### config.mk
export PLATFORM = ihp-sg13g2
export DESIGN_NAME = id_operand_unit_flat
export DESIGN_NICKNAME = d
export VERILOG_FILES = /design/src/rtl/id_operand_unit_if.sv /design/src/rtl/id_operand_unit.sv /design/src/flat_wrapper.sv
export SDC_FILE = /design/constraint.sdc
export NUM_CORES = 1
export LEC_CHECK = 0
export ABC_AREA = 1
export BUFFER_PORTS_ARGS = -buffer_cell sg13g2_buf_2
export CAP_MARGIN = 10
export CORE_UTILIZATION = 53
export CTS_CLUSTER_DIAMETER = 150
export DETAILED_ROUTE_END_ITERATION = 12
export GPL_ROUTABILITY_DRIVEN = 0
export MAX_ROUTING_LAYER = Metal4
export PLACE_DENSITY = 0.89
export SYNTH_ARGS = -nofsm -noshare
export SYNTH_HDL_FRONTEND = slang
export SYNTH_SLANG_ARGS = --single-unit
### constraint.sdc
create_clock -name clk -period 6.3 [get_ports clk]
set_clock_uncertainty 0.2 [all_clocks]
set_input_delay 1.26 -clock clk [delete_from_list [all_inputs] [get_ports clk]]
set_output_delay 1.26 -clock clk [all_outputs]
set_load 0.03 [all_outputs]
### src/rtl/id_operand_unit_if.sv
// Operand-side signal bundle of the decode stage: writeback buses, register
// reads, immediate controls, pipeline controls and the resolved operands.
interface id_operand_unit_if;
    logic [37:0] MEM_BACK;
    logic [37:0] WB_BACK;
    logic        USE_MEM_BACK;
    logic        USE_WB_BACK;
    logic [4:0]  rs;
    logic [4:0]  rt;
    logic [31:0] rd1;
    logic [31:0] rd2;
    logic [15:0] imm;
    logic        extop;
    logic        exsign;
    logic [2:0]  branchType;
    logic        flush;
    logic        en;
    logic [31:0] f_rd1;
    logic [31:0] f_rd2;
    logic [31:0] ext_out;
    logic        branchAvail;
    logic [31:0] q_rd1;
    logic [31:0] q_rd2;
    logic [31:0] q_ext;

    modport master (
        output MEM_BACK, WB_BACK, USE_MEM_BACK, USE_WB_BACK,
        output rs, rt, rd1, rd2, imm, extop, exsign, branchType, flush, en,
        input  f_rd1, f_rd2, ext_out, branchAvail, q_rd1, q_rd2, q_ext
    );

    modport slave (
        input  MEM_BACK, WB_BACK, USE_MEM_BACK, USE_WB_BACK,
        input  rs, rt, rd1, rd2, imm, extop, exsign, branchType, flush, en,
        output f_rd1, f_rd2, ext_out, branchAvail, q_rd1, q_rd2, q_ext
    );
endinterface

### src/rtl/id_operand_unit.sv
// Decode-stage operand unit: bypasses MEM/WB results onto rs/rt, extends the
// immediate, resolves the branch condition and registers the operands for EX.
module id_operand_unit (
    input  logic               clk,
    input  logic               rst,
    id_operand_unit_if.slave   bus
);
    logic        mem_we;
    logic [31:0] mem_wd;
    logic [4:0]  mem_rw;
    logic        wb_we;
    logic [31:0] wb_wd;
    logic [4:0]  wb_rw;

    assign mem_we = bus.MEM_BACK[37];
    assign mem_wd = bus.MEM_BACK[36:5];
    assign mem_rw = bus.MEM_BACK[4:0];
    assign wb_we  = bus.WB_BACK[37];
    assign wb_wd  = bus.WB_BACK[36:5];
    assign wb_rw  = bus.WB_BACK[4:0];

    logic [4:0]  src_num  [2];
    logic [31:0] src_data [2];
    logic [31:0] fwd_data [2];

    assign src_num[0]  = bus.rs;
    assign src_num[1]  = bus.rt;
    assign src_data[0] = bus.rd1;
    assign src_data[1] = bus.rd2;

    // Same bypass network for both source operands; MEM is younger so it wins.
    generate
        for (genvar gi = 0; gi < 2; gi++) begin : g_fwd
            logic mem_hit;
            logic wb_hit;
            logic src_nz;

            assign src_nz  = |src_num[gi];
            assign mem_hit = bus.USE_MEM_BACK & mem_we & (mem_rw == src_num[gi]) & src_nz;
            assign wb_hit  = bus.USE_WB_BACK  & wb_we  & (wb_rw  == src_num[gi]) & src_nz;

            always_comb begin
                fwd_data[gi] = src_data[gi];
                if (mem_hit)
                    fwd_data[gi] = mem_wd;
                else if (wb_hit)
                    fwd_data[gi] = wb_wd;
            end
        end
    endgenerate

    assign bus.f_rd1 = fwd_data[0];
    assign bus.f_rd2 = fwd_data[1];

    logic [31:0] ext_val;

    always_comb begin
        ext_val = {16'h0000, bus.imm};
        if (bus.extop)
            ext_val = {bus.imm, 16'h0000};
        else if (bus.exsign)
            ext_val = {{16{bus.imm[15]}}, bus.imm};
    end

    assign bus.ext_out = ext_val;

    logic signed [31:0] op_a;
    logic signed [31:0] op_b;
    logic               taken;

    assign op_a = fwd_data[0];
    assign op_b = fwd_data[1];

    always_comb begin
        taken = 1'b0;
        case (bus.branchType)
            3'd1:    taken = (op_a == op_b);
            3'd2:    taken = (op_a != op_b);
            3'd3:    taken = (op_a <= 32'sd0);
            3'd4:    taken = (op_a >  32'sd0);
            3'd5:    taken = (op_a <  32'sd0);
            3'd6:    taken = (op_a >= 32'sd0);
            default: taken = 1'b0;
        endcase
    end

    assign bus.branchAvail = taken;

    logic [31:0] q_rd1_reg;
    logic [31:0] q_rd2_reg;
    logic [31:0] q_ext_reg;

    // Flush outranks enable so a squashed slot always leaves EX with zeros.
    always_ff @(posedge clk or negedge rst) begin
        if (!rst) begin
            q_rd1_reg <= 32'h0;
            q_rd2_reg <= 32'h0;
            q_ext_reg <= 32'h0;
        end else if (bus.flush) begin
            q_rd1_reg <= 32'h0;
            q_rd2_reg <= 32'h0;
            q_ext_reg <= 32'h0;
        end else if (bus.en) begin
            q_rd1_reg <= fwd_data[0];
            q_rd2_reg <= fwd_data[1];
            q_ext_reg <= ext_val;
        end
    end

    assign bus.q_rd1 = q_rd1_reg;
    assign bus.q_rd2 = q_rd2_reg;
    assign bus.q_ext = q_ext_reg;
endmodule

### src/flat_wrapper.sv
// flat-port wrapper written by rule: the top's interface ports become plain ports
module id_operand_unit_flat 
  (clk, rst, bus_MEM_BACK, bus_WB_BACK, bus_USE_MEM_BACK, bus_USE_WB_BACK, bus_rs, bus_rt, bus_rd1, bus_rd2, bus_imm, bus_extop, bus_exsign, bus_branchType, bus_flush, bus_en, bus_f_rd1, bus_f_rd2, bus_ext_out, bus_branchAvail, bus_q_rd1, bus_q_rd2, bus_q_ext);
  id_operand_unit_if bus_i ();
  input  logic clk;
  input  logic rst;
  input wire logic [$bits(bus_i.MEM_BACK)-1:0] bus_MEM_BACK;
  input wire logic [$bits(bus_i.WB_BACK)-1:0] bus_WB_BACK;
  input wire logic [$bits(bus_i.USE_MEM_BACK)-1:0] bus_USE_MEM_BACK;
  input wire logic [$bits(bus_i.USE_WB_BACK)-1:0] bus_USE_WB_BACK;
  input wire logic [$bits(bus_i.rs)-1:0] bus_rs;
  input wire logic [$bits(bus_i.rt)-1:0] bus_rt;
  input wire logic [$bits(bus_i.rd1)-1:0] bus_rd1;
  input wire logic [$bits(bus_i.rd2)-1:0] bus_rd2;
  input wire logic [$bits(bus_i.imm)-1:0] bus_imm;
  input wire logic [$bits(bus_i.extop)-1:0] bus_extop;
  input wire logic [$bits(bus_i.exsign)-1:0] bus_exsign;
  input wire logic [$bits(bus_i.branchType)-1:0] bus_branchType;
  input wire logic [$bits(bus_i.flush)-1:0] bus_flush;
  input wire logic [$bits(bus_i.en)-1:0] bus_en;
  output wire logic [$bits(bus_i.f_rd1)-1:0] bus_f_rd1;
  output wire logic [$bits(bus_i.f_rd2)-1:0] bus_f_rd2;
  output wire logic [$bits(bus_i.ext_out)-1:0] bus_ext_out;
  output wire logic [$bits(bus_i.branchAvail)-1:0] bus_branchAvail;
  output wire logic [$bits(bus_i.q_rd1)-1:0] bus_q_rd1;
  output wire logic [$bits(bus_i.q_rd2)-1:0] bus_q_rd2;
  output wire logic [$bits(bus_i.q_ext)-1:0] bus_q_ext;
  assign bus_i.MEM_BACK = bus_MEM_BACK;
  assign bus_i.WB_BACK = bus_WB_BACK;
  assign bus_i.USE_MEM_BACK = bus_USE_MEM_BACK;
  assign bus_i.USE_WB_BACK = bus_USE_WB_BACK;
  assign bus_i.rs = bus_rs;
  assign bus_i.rt = bus_rt;
  assign bus_i.rd1 = bus_rd1;
  assign bus_i.rd2 = bus_rd2;
  assign bus_i.imm = bus_imm;
  assign bus_i.extop = bus_extop;
  assign bus_i.exsign = bus_exsign;
  assign bus_i.branchType = bus_branchType;
  assign bus_i.flush = bus_flush;
  assign bus_i.en = bus_en;
  assign bus_f_rd1 = bus_i.f_rd1;
  assign bus_f_rd2 = bus_i.f_rd2;
  assign bus_ext_out = bus_i.ext_out;
  assign bus_branchAvail = bus_i.branchAvail;
  assign bus_q_rd1 = bus_i.q_rd1;
  assign bus_q_rd2 = bus_i.q_rd2;
  assign bus_q_ext = bus_i.q_ext;
  id_operand_unit u_core (.clk(clk), .rst(rst), .bus(bus_i));
endmodule
; ---- Yosys cells after proc, flatten, opt, wreduce, memory -nomap -nowiden
; Index checks and enable logic that the tools add are counted.
[totals]
out_inout_bits = 193
inputBits = 177
reg_bits = 96
word_cells = 45
[classes]
n_bitwise = 10
n_mux = 13
reduce_logical = 3
magnitude_cmp = 4
eq_ne = 12
[op_table]
columns = operator, count
row1 = 32-bit 2-to-1 mux, 12
row2 = 32-bit equality test, 1
row3 = "32-bit by 1-bit greater-or-equal comparator with 1-bit output, second input constant", 1
row4 = "32-bit by 1-bit greater-than comparator with 1-bit output, second input constant", 1
row5 = "32-bit by 1-bit less-or-equal comparator with 1-bit output, second input constant", 1
row6 = "32-bit by 1-bit less-than comparator with 1-bit output, second input constant", 1
row7 = 32-bit inequality test, 1
row8 = 5-bit equality test, 4
row9 = 1-bit bitwise AND, 10
row10 = 5-bit OR reduction, 2
row11 = "3-bit equality test, second input constant", 3
row12 = "3-bit by 2-bit equality test with 1-bit output, second input constant", 2
row13 = 1-bit one-hot mux with 6 select lines, 1
row14 = "3-bit by 1-bit equality test with 1-bit output, second input constant", 1
row15 = 2-bit nonzero test, 1

; ---- Depth between registers and ports, before layout
; Gate-level depths: netlist of run 1.
[logic_depth]
ltp_word = 7
mapped_depth = 21
ltp_nobuf = 21

; ---- Worst setup path after synthesis of run 1
; OpenSTA, ideal clock, no wires.
[synth_timing]
kind = input to output
start = input bus_WB_BACK[37]
end = output bus_branchAvail
path_stages = 18
n_path_buf = 1
setup_slack_ns = 2.152
required_ns = 4.840
t_arrival_ns = 2.688
cell_sequence = nand2_2 -> nor2_1 -> nand2_1 -> nor2_2 -> nand2_2 -> buf_4 -> nand2_1 -> nand2_1 -> nand2_1 -> nand2b_1 -> nor3_1 -> nand2_1 -> nor2_1 -> nand2_2 -> nand2_1 -> nand2_1 -> a21oi_1 -> nand2_1
[synth_between]
elab_chain_cells = 7
word_cells_on_any_way = 16
cone_classes = order compare (4) / eq/ne (2) / mux (5) / bitwise (5)
[synth_lines]
columns = element, line_no
row1 = start: declaration, flat_wrapper.sv:8  ; input wire logic [$bits(bus_i.WB_BACK)-1:0] bus_WB_BACK;
row2 = 1-bit bitwise AND * (3 in a row), id_operand_unit.sv:40  ; assign wb_hit = bus.USE_WB_BACK & wb_we & (wb_rw == src_num[gi]) & src_nz;
row3 = 32-bit 2-to-1 mux *, id_operand_unit.sv:46  ; else if (wb_hit)
row4 = 32-bit 2-to-1 mux *, id_operand_unit.sv:44  ; if (mem_hit)
row5 = via bus_f_rd1[29], flat_wrapper.sv:21  ; output wire logic [$bits(bus_i.f_rd1)-1:0] bus_f_rd1;
row6 = "32-bit by 1-bit greater-or-equal comparator with 1-bit output, or another cell as far along", id_operand_unit.sv:82  ; 3'd6: taken = (op_a >= 32'sd0);
row7 = 1-bit one-hot mux with 6 select lines *, id_operand_unit.sv:76  ; case (bus.branchType)
row8 = end: declaration, flat_wrapper.sv:24  ; output wire logic [$bits(bus_i.branchAvail)-1:0] bus_branchAvail;
; The timed path passes the listed nets; every way through them passes the cells marked *.

; ---- Worst setup path after layout of run 1
[layout_timing]
start = input bus_rs[0]
end = output bus_branchAvail
[layout_between]
elab_chain_cells = 7
word_cells_on_any_way = 16
cone_classes = order compare (4) / eq/ne (4) / mux (3) / bitwise (4) / reduce/logical (1)
[layout_lines]
columns = element, line_no
row1 = start: declaration, flat_wrapper.sv:11  ; input wire logic [$bits(bus_i.rs)-1:0] bus_rs;
row2 = 5-bit equality test, id_operand_unit.sv:40
row3 = 1-bit bitwise AND (2 in a row), id_operand_unit.sv:40
row4 = 32-bit 2-to-1 mux, id_operand_unit.sv:46
row5 = 32-bit 2-to-1 mux *, id_operand_unit.sv:44
row6 = "32-bit by 1-bit greater-or-equal comparator with 1-bit output, or another cell as far along", id_operand_unit.sv:82
row7 = 1-bit one-hot mux with 6 select lines *, id_operand_unit.sv:76
; Every way passes the cells marked *; elsewhere a longest branch is shown, timed or not.

==> reports/results.txt, run 1 <==
The post-CTS clock slew at the launch and capture registers of the worst setup and hold paths was 0.03 ns; the CTS H-tree depth was 4. Setup repair after global routing left no endpoint under its margin. The count of standard-cell rows came out at 40. In this run the critical register-to-register path is captured at u_core.bus.q_ext[22]$_DFFE_PN0P_. The detail route stage leaves a number of antenna-violating nets equal to 0. Buffers added to address setup during post-CTS repair amount to 0. Once placement finished, the instance area stood at 15,800 sq um. The category of the critical setup timing path is in2out.

The die is 188 um wide. Counting stages on the worst path, the most repeated cell is sg13g2_nand2_1. The via density per instance came out at 5.80.

Final design instance area without fill: 16,600 sq um. The largest single stage delay on the critical path is 0.19 ns. The first-pass GRT wire length was 61,900 um. On the critical path, the stage with the largest delay is an instance of sg13g2_nand2_2.

Counting cells, the worst reg-to-reg path comes to 2. The startpoint identified for the worst hold timing path is u_core.bus.q_rd1[4]$_DFFE_PN0P_. The flow ran to the end, but the final reports show violations. In the layout the commonest cells are 369 x sg13g2_buf_2, 326 x sg13g2_nand2_1, 143 x sg13g2_inv_1. The startpoint identified for the worst register-to-register timing path is u_core.bus.q_ext[22]$_DFFE_PN0P_.

The count of different cell masters after synthesis is 22. The tools report the number of warnings reported in the yosys synthesis log as 1. The number of antenna violations at the first check in global routing is 0. The filler cells instantiated in the layout total 1,136. 0 antenna diodes ended up in the layout.

The final layout contains routed wiring with a total length of 41,800 um. The worst hold path passes through 2 cells. Clock tree synthesis selected as its root buffer the cell sg13g2_buf_8. Before antenna repair, the detailed router went through 5 iterations. During placement, the flow inserted port buffers numbering 369.

The required time of the worst setup path was 4.84 ns. The clock passes through at most 2 buffers. STA classifies the critical path endpoint as an output port. Shortest period the worst path allows: 4.84 ns.

Entering global routing, the biggest net connects 17 pins. The maximum VDD drop was 19.1 mV; the overall overflow remaining after global route was 0. The fraction of final layout cells sized beyond drive strength 1 is 0.285, and the half-perimeter wire length after placement is 35,600 um. Leaving out fill and tap cells, the most frequent cell in the layout is sg13g2_buf_2. Worst min-delay path class: reg2reg.

For the final routed database, the setup TNS stands at 0 ns. The worst-margin pin slew works out to 0.445 ns. TritonCTS built the clock tree.

When the netlist entered floorplanning its net count stood at 1,227. Synthesis inferred 96 register bits. The path with the worst hold slack has its endpoint at u_core.bus.q_rd1[4]$_DFFE_PN0P_. Layout overhead on the synthesized area: 34.0%. Across the run, the number of max-cap violations was 0. The iteration-0 DRC count of the detailed router is 588, and the register-to-register setup slack is 5.56 ns. The via count of the first global-routing pass was 8,242. The logs give 0 for the number of endpoints with negative hold slack in the final report and 0 for the max-slew violation count. The total number of tap cells was 0; the sequential share of the synthesized area was 0.380. 370 I/O pins were placed. The die boundary height was 188 um; the area of the die was 35,300 sq um.

Clock latency on the worst-skew pair, taken at its later pin, is 0.29 ns. For the net count reported at finish, the log shows 1,649. The maximum net fanout on the critical path was 8; the starting utilization of the core area was 0.538. Buffers inserted during clock tree synthesis total 17. Synthesis produced 1,050 cells. Averaged over all synthesized cells, the footprint is 11.8 sq um.

The total leakage power is 0.511 uW. For the max-fanout violation count, the log shows 1. For the worst slew margin relative to its limit, the log shows 0.822. The checks that failed: max-fanout violations. Dividing the detail-routed wire length by the instance count gives 28.4 um. The post-synth design cell area came out at 12,400 sq um.

Once the clock tree was built, the resizer swapped 0 gates to a different size. The signal on the critical path passes through buf_2 > inv_2 > nor2_1 > nor2_1 > nand2_1 > nor2_2 > nand2_2 > buf_1 > buf_1 > nand2_1 > nand3_1 > nand2_1 > inv_1 > nor3_1 > nand2_1 > nor2_1 > nand2_2 > nand2_1 > nand2_1 > a21oi_1 > nand2_1 > buf_2. The post-cts hold buffer count is 0, and the power per cell area is 109 nW/um^2. The final worst-path cycle share is 0.768.

The tools report the startpoint kind of the worst setup timing path as a primary input. The region available for standard cell placement spans 23,000 sq um. The tools report the data arrival time of the worst path as 3.38 ns. In the routed design, unresolved DRC markers number 0. The overall global routing resource usage was 0.215; the final number of setup-violating endpoints was 0. The logs give 96 for the clock sink count and 8,522 for the vias after detailed routing. For this run, the top clock speed supported by timing is 0.207 GHz.
critical path, delay by kind of cell:
| family | cells | cell delay [ns] |
|---|---|---|
| buffers and inverters | 6 | 0.68 |
| AOI/OAI and AO/OA | 1 | 0.07 |
| and+or+nand+nor | 15 | 1.36 |
metal layers:
layer   GRT usage  up-vias  wire, um  share of wire
Metal2      0.387     3906     19800           0.47
Metal3      0.244      446     19000           0.46
Metal4    0.00628        0      2970          0.071
Metal5          -        -         0              0
Metal1          -     4170         -              -
kinds of logic (layout without fill, tap and decap cells):
| logic type | count (synthesis) | after routing | share of synthesized area |
|---|---|---|---|
| xor gates and xnor gates | 33 | 33 | 0.0387 |
| buffers and inverters | 204 | 624 | 0.109 |
| DFF | 96 | 96 | 0.380 |
| and+or+nand+nor | 582 | 582 | 0.372 |
| AOI/OAI and AO/OA | 135 | 135 | 0.101 |
cells in the mapped netlist:
master / n / area share
sg13g2_nand3_1: 112 / 0.082
sg13g2_buf_4: 9 / 0.011
sg13g2_a21oi_1: 17 / 0.012
sg13g2_nor2b_1: 4 / 0.0029
sg13g2_nand2_1: 326 / 0.19
sg13g2_nand2_2: 11 / 0.0097
sg13g2_buf_1: 34 / 0.020
sg13g2_xor2_1: 3 / 0.0035
sg13g2_a21oi_2: 4 / 0.0047
sg13g2_dfrbpq_1: 96 / 0.38
sg13g2_inv_1: 143 / 0.063
sg13g2_nor2_1: 79 / 0.046
sg13g2_nor2b_2: 5 / 0.0051
sg13g2_nand2b_1: 25 / 0.018
sg13g2_nor3_1: 10 / 0.0073
sg13g2_inv_2: 5 / 0.0029
sg13g2_nor2_2: 8 / 0.0070
sg13g2_nand3b_1: 2 / 0.0021
sg13g2_buf_8: 3 / 0.0057
sg13g2_xnor2_1: 30 / 0.035
sg13g2_buf_2: 10 / 0.0073
sg13g2_o21ai_1: 114 / 0.083
power breakdown:
part / internal [uW] / switching (uW)
clock: 380 / 181
combinational: 121 / 236
sequential: 876 / 16.7
layout make-up:
class,instances,area (sq um),share of cell area
clock buffer,17,749,0.0451
inverter,148,815,0.0491
sequential,96,4700,0.283
timing repair buffer,459,4000,0.241
multi-input combinational,750,6330,0.381
metrics by stage:
stage,hold WS [ns],cells,power (uW),setup WS (ns),utilization
2_1_floorplan,0.162,1050,1090,2.15,-
3_3_place_gp,0.0769,1453,1240,1.46,0.689
3_5_place_dp,0.0818,1453,1250,1.48,0.689
4_1_cts,0.0905,1470,1810,1.47,0.721
5_1_grt,0.101,1470,1860,1.20,0.721
6_report,0.0870,1470,1810,1.46,0.721
worst max-delay path by stage:
stage	start	endpoint	slack [ns]	depth (start not counted)
floorplan	bus_WB_BACK[37]	bus_branchAvail	2.15	18
global placement	bus_rs[1]	bus_branchAvail	1.46	22
detailed placement	bus_rs[1]	bus_branchAvail	1.48	21
CTS	bus_rs[0]	bus_branchAvail	1.47	22
global route	bus_rs[1]	bus_branchAvail	1.20	23
finish	bus_rs[0]	bus_branchAvail	1.46	22
(Power assumes the default switching activity.)
==> run 2: changes to the inputs <==
--- a/config.mk
+++ b/config.mk
@@ -8,12 +8,12 @@
 export ABC_AREA = 1
 export BUFFER_PORTS_ARGS = -buffer_cell sg13g2_buf_2
 export CAP_MARGIN = 10
-export CORE_UTILIZATION = 53
+export CORE_UTILIZATION = 44
 export CTS_CLUSTER_DIAMETER = 150
 export DETAILED_ROUTE_END_ITERATION = 12
 export GPL_ROUTABILITY_DRIVEN = 0
 export MAX_ROUTING_LAYER = Metal4
-export PLACE_DENSITY = 0.89
+export PLACE_DENSITY = 0.78
 export SYNTH_ARGS = -nofsm -noshare
 export SYNTH_HDL_FRONTEND = slang
 export SYNTH_SLANG_ARGS = --single-unit
==> constraint.sdc (replaced) <==
create_clock -name clk -period 4.2 [get_ports clk]
set_clock_uncertainty 0.2 [all_clocks]
set_input_delay 0.84 -clock clk [delete_from_list [all_inputs] [get_ports clk]]
set_output_delay 0.84 -clock clk [all_outputs]
set_load 0.03 [all_outputs]
==> run 2 against run 1 <==
Against the previous run: first-iteration DRC count up 9.2%; power up 50%; design area up 0.20%; sequential share of layout area down 0.056 points; worst hold slack worse by 0.0010 ns; largest power group unchanged; highest routed layer unchanged; sequential cell count unchanged; die area up 17%; count of clock-buffer cells in the layout unchanged; the flow still finishes with violations (max-fanout violations); non-clock buffer count up 4; clock power up 50%; wire length up 2.5%.
==> reports/results.txt, run 2 (same netlist as run 1, synthesis figures left out) <==
For the half-perimeter wire length after placement, the log shows 37,000 um. TritonCTS built the clock tree. In this run, the number of DRC markers left after iteration 0 of detailed routing was 642. Worst min-delay path class: reg2reg. The count of standard-cell rows is 44.

Prior to clock tree synthesis, the placed netlist has a worst setup slack of 0.314 ns. For this design the top-level I/O count stands at 370. The maximum net fanout on the critical path is 8, and the number of gates resized after CTS is 0. The final route contains 8,270 vias. The critical path in this run is classified as in2out. The post-cts hold buffer count was 0.

From left edge to right edge, the die measures 203 um. The total detailed-routing wirelength was 42,800 um; the TritonCTS buffer count was 17. The run gives 0 as the number of setup buffers added after CTS. Based on the critical path, the design can be clocked at up to 0.256 GHz.

The logs give 0 for the final number of setup-violating endpoints and 0 ns for the setup TNS after final layout. The die covers 41,100 sq um. The worst-margin pin slew came out at 0.425 ns. After global routing the overflow that remains totals 0. For the starting utilization of the core area, the log shows 0.445. CTS built an H-tree with a depth of 4. Most common library cell in the layout ignoring fill and taps: sg13g2_buf_2. The first detailed-routing pass took 4 iterations. Setup repair after global routing left no endpoint under its margin. The run gives 0 as the count of inserted antenna diode cells. The worst slew margin relative to its limit is 0.831, and the average routed wire per standard cell is 29.0 um. The run gives 0.190 as the overall global routing resource usage. Entering global routing, the biggest net connects 17 pins.

The die boundary height was 203 um; the total instance count after detailed placement was 1,457. The total number of tap cells was 0. The fraction of final layout cells sized beyond drive strength 1 was 0.286; the clock latency reported for the late side of the worst-skew pair was 0.30 ns. STA puts the critical path data arrival time at 2.87 ns. Dividing total power by cell area gives a power density of 163 nW/um^2. For the final cell utilization of the core, the log shows 0.597. The worst setup path is launched from a primary input. The shortest period the worst path allows is 3.91 ns, and the count of input and output buffers is 369.

The logs give 0 for the total of max-cap violations and 62,600 um for the first-pass GRT wire length. In this run the worst setup path begins at bus_rs[0]. The filler-free cell count of the finished design is 1,474, and the via count of the first global-routing pass is 8,383.

The cell sitting at the root of the clock tree is a sg13g2_buf_8. The final worst-path cycle share came out at 0.930. The startpoint identified for the worst hold timing path is u_core.bus.q_rd1[8]$_DFFE_PN0P_. In this run the deepest clock path goes through 2 buffers. The worst register-to-register path begins at u_core.bus.q_rd1[10]$_DFFE_PN0P_.

Total leakage power: 0.798 uW. After detailed routing, the number of vias per cell comes to 5.61. The count of nets left with antenna violations once routing finished came out at 0. Hold is met by 0.0860 ns. From synthesis to final layout, the design area changed by 34.3%. After clock tree synthesis, the clock-pin slew on the worst setup and hold paths is 0.03 ns. The max-fanout violation count was 1; the core area was 27,900 sq um. Clock tree synthesis found a total of 96 sinks. After detailed routing, the number of remaining DRC violations is 0.

The worst path meets setup with 0.295 ns of slack. The max-slew violation count came out at 0. The number of endpoints with negative hold slack in the final report is 0.

The flow ran to the end, but the final reports show violations. STA puts the critical path data required time at 3.16 ns. The worst setup path is captured at an output port.

The net count reported at finish was 1,653. The number of antenna violations at the first check in global routing is 0. Leaving out fill and tap cells, the most frequent cells in the layout are 371 x sg13g2_buf_2, 326 x sg13g2_nand2_1, 143 x sg13g2_inv_1. The checks that failed: max-fanout violations. IR analysis of the VDD net gives a maximum drop of 2.77 mV.
==> run 2: cell types whose count changed in the layout (fill, tap and decap cells not counted), sizes merged <==
cell	previous run	this run
buf	476	480
==> run 2: critical path, stage by stage <==
cell	delay (ns)
sg13g2_buf_2	0.07
sg13g2_inv_2	0.04
sg13g2_nor2_1	0.04
sg13g2_nor2_1	0.06
sg13g2_nand2_1	0.06
sg13g2_nor2_2	0.14
sg13g2_nand2_2	0.17
sg13g2_buf_1	0.21
sg13g2_buf_1	0.12
sg13g2_nand2_1	0.04
sg13g2_nand3_1	0.07
sg13g2_nand2_1	0.12
sg13g2_nand2_1	0.07
sg13g2_nor3_1	0.11
sg13g2_nand2_1	0.11
sg13g2_nor2_1	0.10
sg13g2_nand2_2	0.08
sg13g2_nand2_1	0.04
sg13g2_nand2_1	0.06
sg13g2_a21oi_1	0.07
sg13g2_nand2_1	0.10
sg13g2_buf_2	0.14
==> run 2: cell type report <==
| type | instances | area (sq um) |
|---|---|---|
| clock buffer | 17 | 749 |
| fill | 1608 | 11200 |
| inverter | 148 | 815 |
| multi-input combinational | 750 | 6330 |
| sequential | 96 | 4700 |
| timing repair buffer | 463 | 4030 |
==> run 2: per-stage QoR <==
stage	instance area, sq um	power, uW
finish	16600	2720
global route	16600	2800
CTS	16600	2730
detailed placement	15900	1880
global placement	15900	1870
floorplan	12400	1630
==> run 2: worst paths after layout <==
kind,to,cells past startpoint,slack (ns)
max in group asynchronous,u_core.bus.q_ext[24]$_DFFE_PN0P_,4,2.41
min,u_core.bus.q_rd1[8]$_DFFE_PN0P_,2,0.09
max,bus_branchAvail,22,0.29
min reg2reg,u_core.bus.q_rd1[8]$_DFFE_PN0P_,2,0.09
max reg2reg,u_core.bus.q_rd1[10]$_DFFE_PN0P_,2,3.52
min in group asynchronous,u_core.bus.q_rd2[13]$_DFFE_PN0P_,1,0.57
==> run 2: metal layers <==
layer	track usage	part of all wire	routed length [um]
Metal2	0.318	0.47	20000
Metal3	0.228	0.48	20400
Metal4	0.0120	0.055	2360
Metal5	-	0	0
==> run 2: report_power, final <==
part | total [uW] | switching [uW] | internal (uW)
logic | 536 | 354 | 182
clock network | 842 | 272 | 570
registers | 1340 | 23.4 | 1310
total | 2720 | 649 | 2070
==> run 3: changes to the inputs <==
==> constraint.sdc (replaced) <==
create_clock -name clk -period 3.2 [get_ports clk]
set_clock_uncertainty 0.2 [all_clocks]
set_input_delay 0.64 -clock clk [delete_from_list [all_inputs] [get_ports clk]]
set_output_delay 0.64 -clock clk [all_outputs]
set_load 0.03 [all_outputs]
==> run 3 against run 2 <==
Against the previous run: the run still ends with max-fanout violations unresolved; critical path depth stayed put; via count increased by 5.4%; sequential share of layout area decreased by 2.9 points.
==> reports/results.txt, run 3 (same netlist as run 1, synthesis figures left out) <==
The run finished, with violations left. The checks that failed: max-fanout violations. The first global-routing pass estimated 63,000 um of wire. The total of max-cap violations was 0; the iteration-0 DRC count of the detailed router was 546.

The total instance count after detailed placement came out at 1,523. Clock tree synthesis selected as its root buffer the cell sg13g2_buf_8. The finished layout holds 1,580 standard cells, fillers aside.

The area of the die was 41,100 sq um. The most common library cell in the layout ignoring fill and taps is sg13g2_buf_2. After layout, the minimum clock period comes to 3.20 ns. The clock latency reported for the late side of the worst-skew pair is 0.30 ns.

The clock sink count is 96, and the required time of the worst setup path is 2.36 ns. The tools report the data arrival time of the worst path as 2.36 ns. The slowest stage of the critical path is the sg13g2_buf_4 cell. The die is 203 um wide. For the via count of the first global-routing pass, the log shows 8,607. Setup repair after global routing could not meet its margin everywhere.

The run gives 1 as the max-fanout violation count. The worst hold path belongs to the class reg2reg. The tools report the sum of internal, switching and leakage power as 3660 uW. For the total leakage power, the log shows 0.717 uW. The number of buffers and inverters on the critical path is 6.

The tools report the total number of tap cells as 0. Of all nets on the critical path, the largest fanout is 8. Final worst-path cycle share: 0.999. The longest clock path from root to sink contains 2 buffers. The final number of setup-violating endpoints was 0. STA classifies the critical path endpoint as an output port.

The starting utilization of the core area is 0.445, and the post-CTS clock slew at the launch and capture registers of the worst setup and hold paths is 0.03 ns. The run gives 370 as the number of top-level pins. Entering global routing, the biggest net connects 17 pins. Traced cell by cell, the critical path runs through buf_2 > inv_2 > nor2_1 > nor2_2 > nand2_1 > nor2_2 > buf_4 > buf_4 > buf_4 > nand3_1 > nand3_1 > nand2_1 > xnor2_1 > nand2_1 > nor2_2 > nand2_2 > nor2_2 > nand2_2 > nand2_2 > nand3_1 > nand2_2 > buf_8. In this run the tool buffered the top-level ports with 369 buffer cells. The overall global routing resource usage was 0.190. The number of antenna violations at the first check in global routing came out at 0. The routed layout has 8,717 vias. The fraction of final layout cells sized beyond drive strength 1 came out at 0.359. Across the VDD grid, the largest voltage drop is 12.2 mV. The die is 203 um tall.

For the fmax, the log shows 0.313 GHz. TritonCTS built the clock tree. For the remaining number of nets flagged by the antenna check after routing, the log shows 0. The count of inserted antenna diode cells is 0, and the max-slew violation count is 0.

The top cell types in the final layout, fill and taps aside, are 376 x sg13g2_buf_2, 283 x sg13g2_nand2_1, 144 x sg13g2_buf_1. The logs give 4 for the first-pass detailed-route iteration total and 37,500 um for the half-perimeter wire length after placement. At the pin with the least slew margin, the transition time is 0.331 ns. The run gives 0 as the number of endpoints with negative hold slack in the final report. The average routed wire per standard cell works out to 28.3 um. Startpoint kind of the worst setup timing path: a primary input. By startpoint and endpoint, the worst setup path is classified as in2out.

The cell class contributing the biggest share of worst-path delay is simple AND/OR/NAND/NOR gates. The H-tree was split into 4 levels. The via density per instance is 5.52, and the worst slew margin relative to its limit is 0.868. In this run the power density over the cells is 197 nW/um^2. The largest stage delay on the critical path came out at 0.13 ns. After the last flow step, the layout net total stands at 1,759. The count of standard-cell rows is 44.

The tools report the core area as 27,900 sq um. The overall overflow remaining after global route is 0, and the total detailed-routing wirelength is 44,800 um. From synthesis to final layout, the design area changed by 49.7%. After detailed routing, the number of remaining DRC violations is 0. In this run, CTS created clock tree buffers numbering 17.
## run 3: cell count changes in the layout (fill, tap and decap cells not counted), sizes merged
cell,previous run,this run
buf,480,586
## run 3: path summary, 6_finish.rpt
check | to | cells past startpoint | slack [ns] | from
worst max-delay path | bus_branchAvail | 22 | 0.002 | bus_rt[0]
worst min-delay path | u_core.bus.q_rd1[18]$_DFFE_PN0P_ | 2 | 0.09 | u_core.bus.q_rd1[18]$_DFFE_PN0P_
worst max register to register | u_core.bus.q_rd1[10]$_DFFE_PN0P_ | 2 | 2.52 | u_core.bus.q_rd1[10]$_DFFE_PN0P_
worst min register to register | u_core.bus.q_rd1[18]$_DFFE_PN0P_ | 2 | 0.09 | u_core.bus.q_rd1[18]$_DFFE_PN0P_
max in group asynchronous | u_core.bus.q_ext[15]$_DFFE_PN0P_ | 4 | 1.63 | rst
min in group asynchronous | u_core.bus.q_rd2[21]$_DFFE_PN0P_ | 2 | 0.58 | rst
## run 3: what timing repair did
item / 4_1_cts / 5_1_grt
resized for setup: 15 / 141
endpoints found under the setup margin: 1 / 1
gates cloned: 0 / 0
hold buffers: 0 / 0
pin swaps: 6 / 54
setup buffers: 5 / 36
## run 3: per-stage QoR
stage	setup WS, ns	area [sq um]	setup TNS [ns]	util	hold slack [ns]
after floorplan	0.292	12400	0	-	0.162
after global placement	-0.0114	16600	-0.0114	0.596	0.0770
after detailed placement	-0.0340	16600	-0.0340	0.596	0.0823
after CTS	0.000344	17500	0	0.627	0.0917
after global routing	-0.137	18500	-0.137	0.666	0.0971
final	0.00247	18500	0	0.666	0.0886
## run 3: tightest hold or removal path: stages (launching register included)
cell and delay, ns:
sg13g2_dfrbpq_1 0.18, sg13g2_nand2_1 0.04, sg13g2_o21ai_1 0.04
## run 3: layout make-up
cell class	count	area (sq um)
multi-input combinational	750	6680
sequential	96	4700
inverter	148	849
clock buffer	17	749
timing repair buffer	569	5560
fill	1487	9310
## run 3: per-layer routing
layer   wire (um)  GRT usage
Metal2      22100      0.325
Metal3      20400      0.225
Metal4       2200     0.0102
Metal5          0          -
## run 3: report_power, final
group	total, uW	switching [uW]	internal (uW)
combinational	794	493	300
clock	1110	363	748
sequential	1750	30.6	1720
total	3660	887	2770
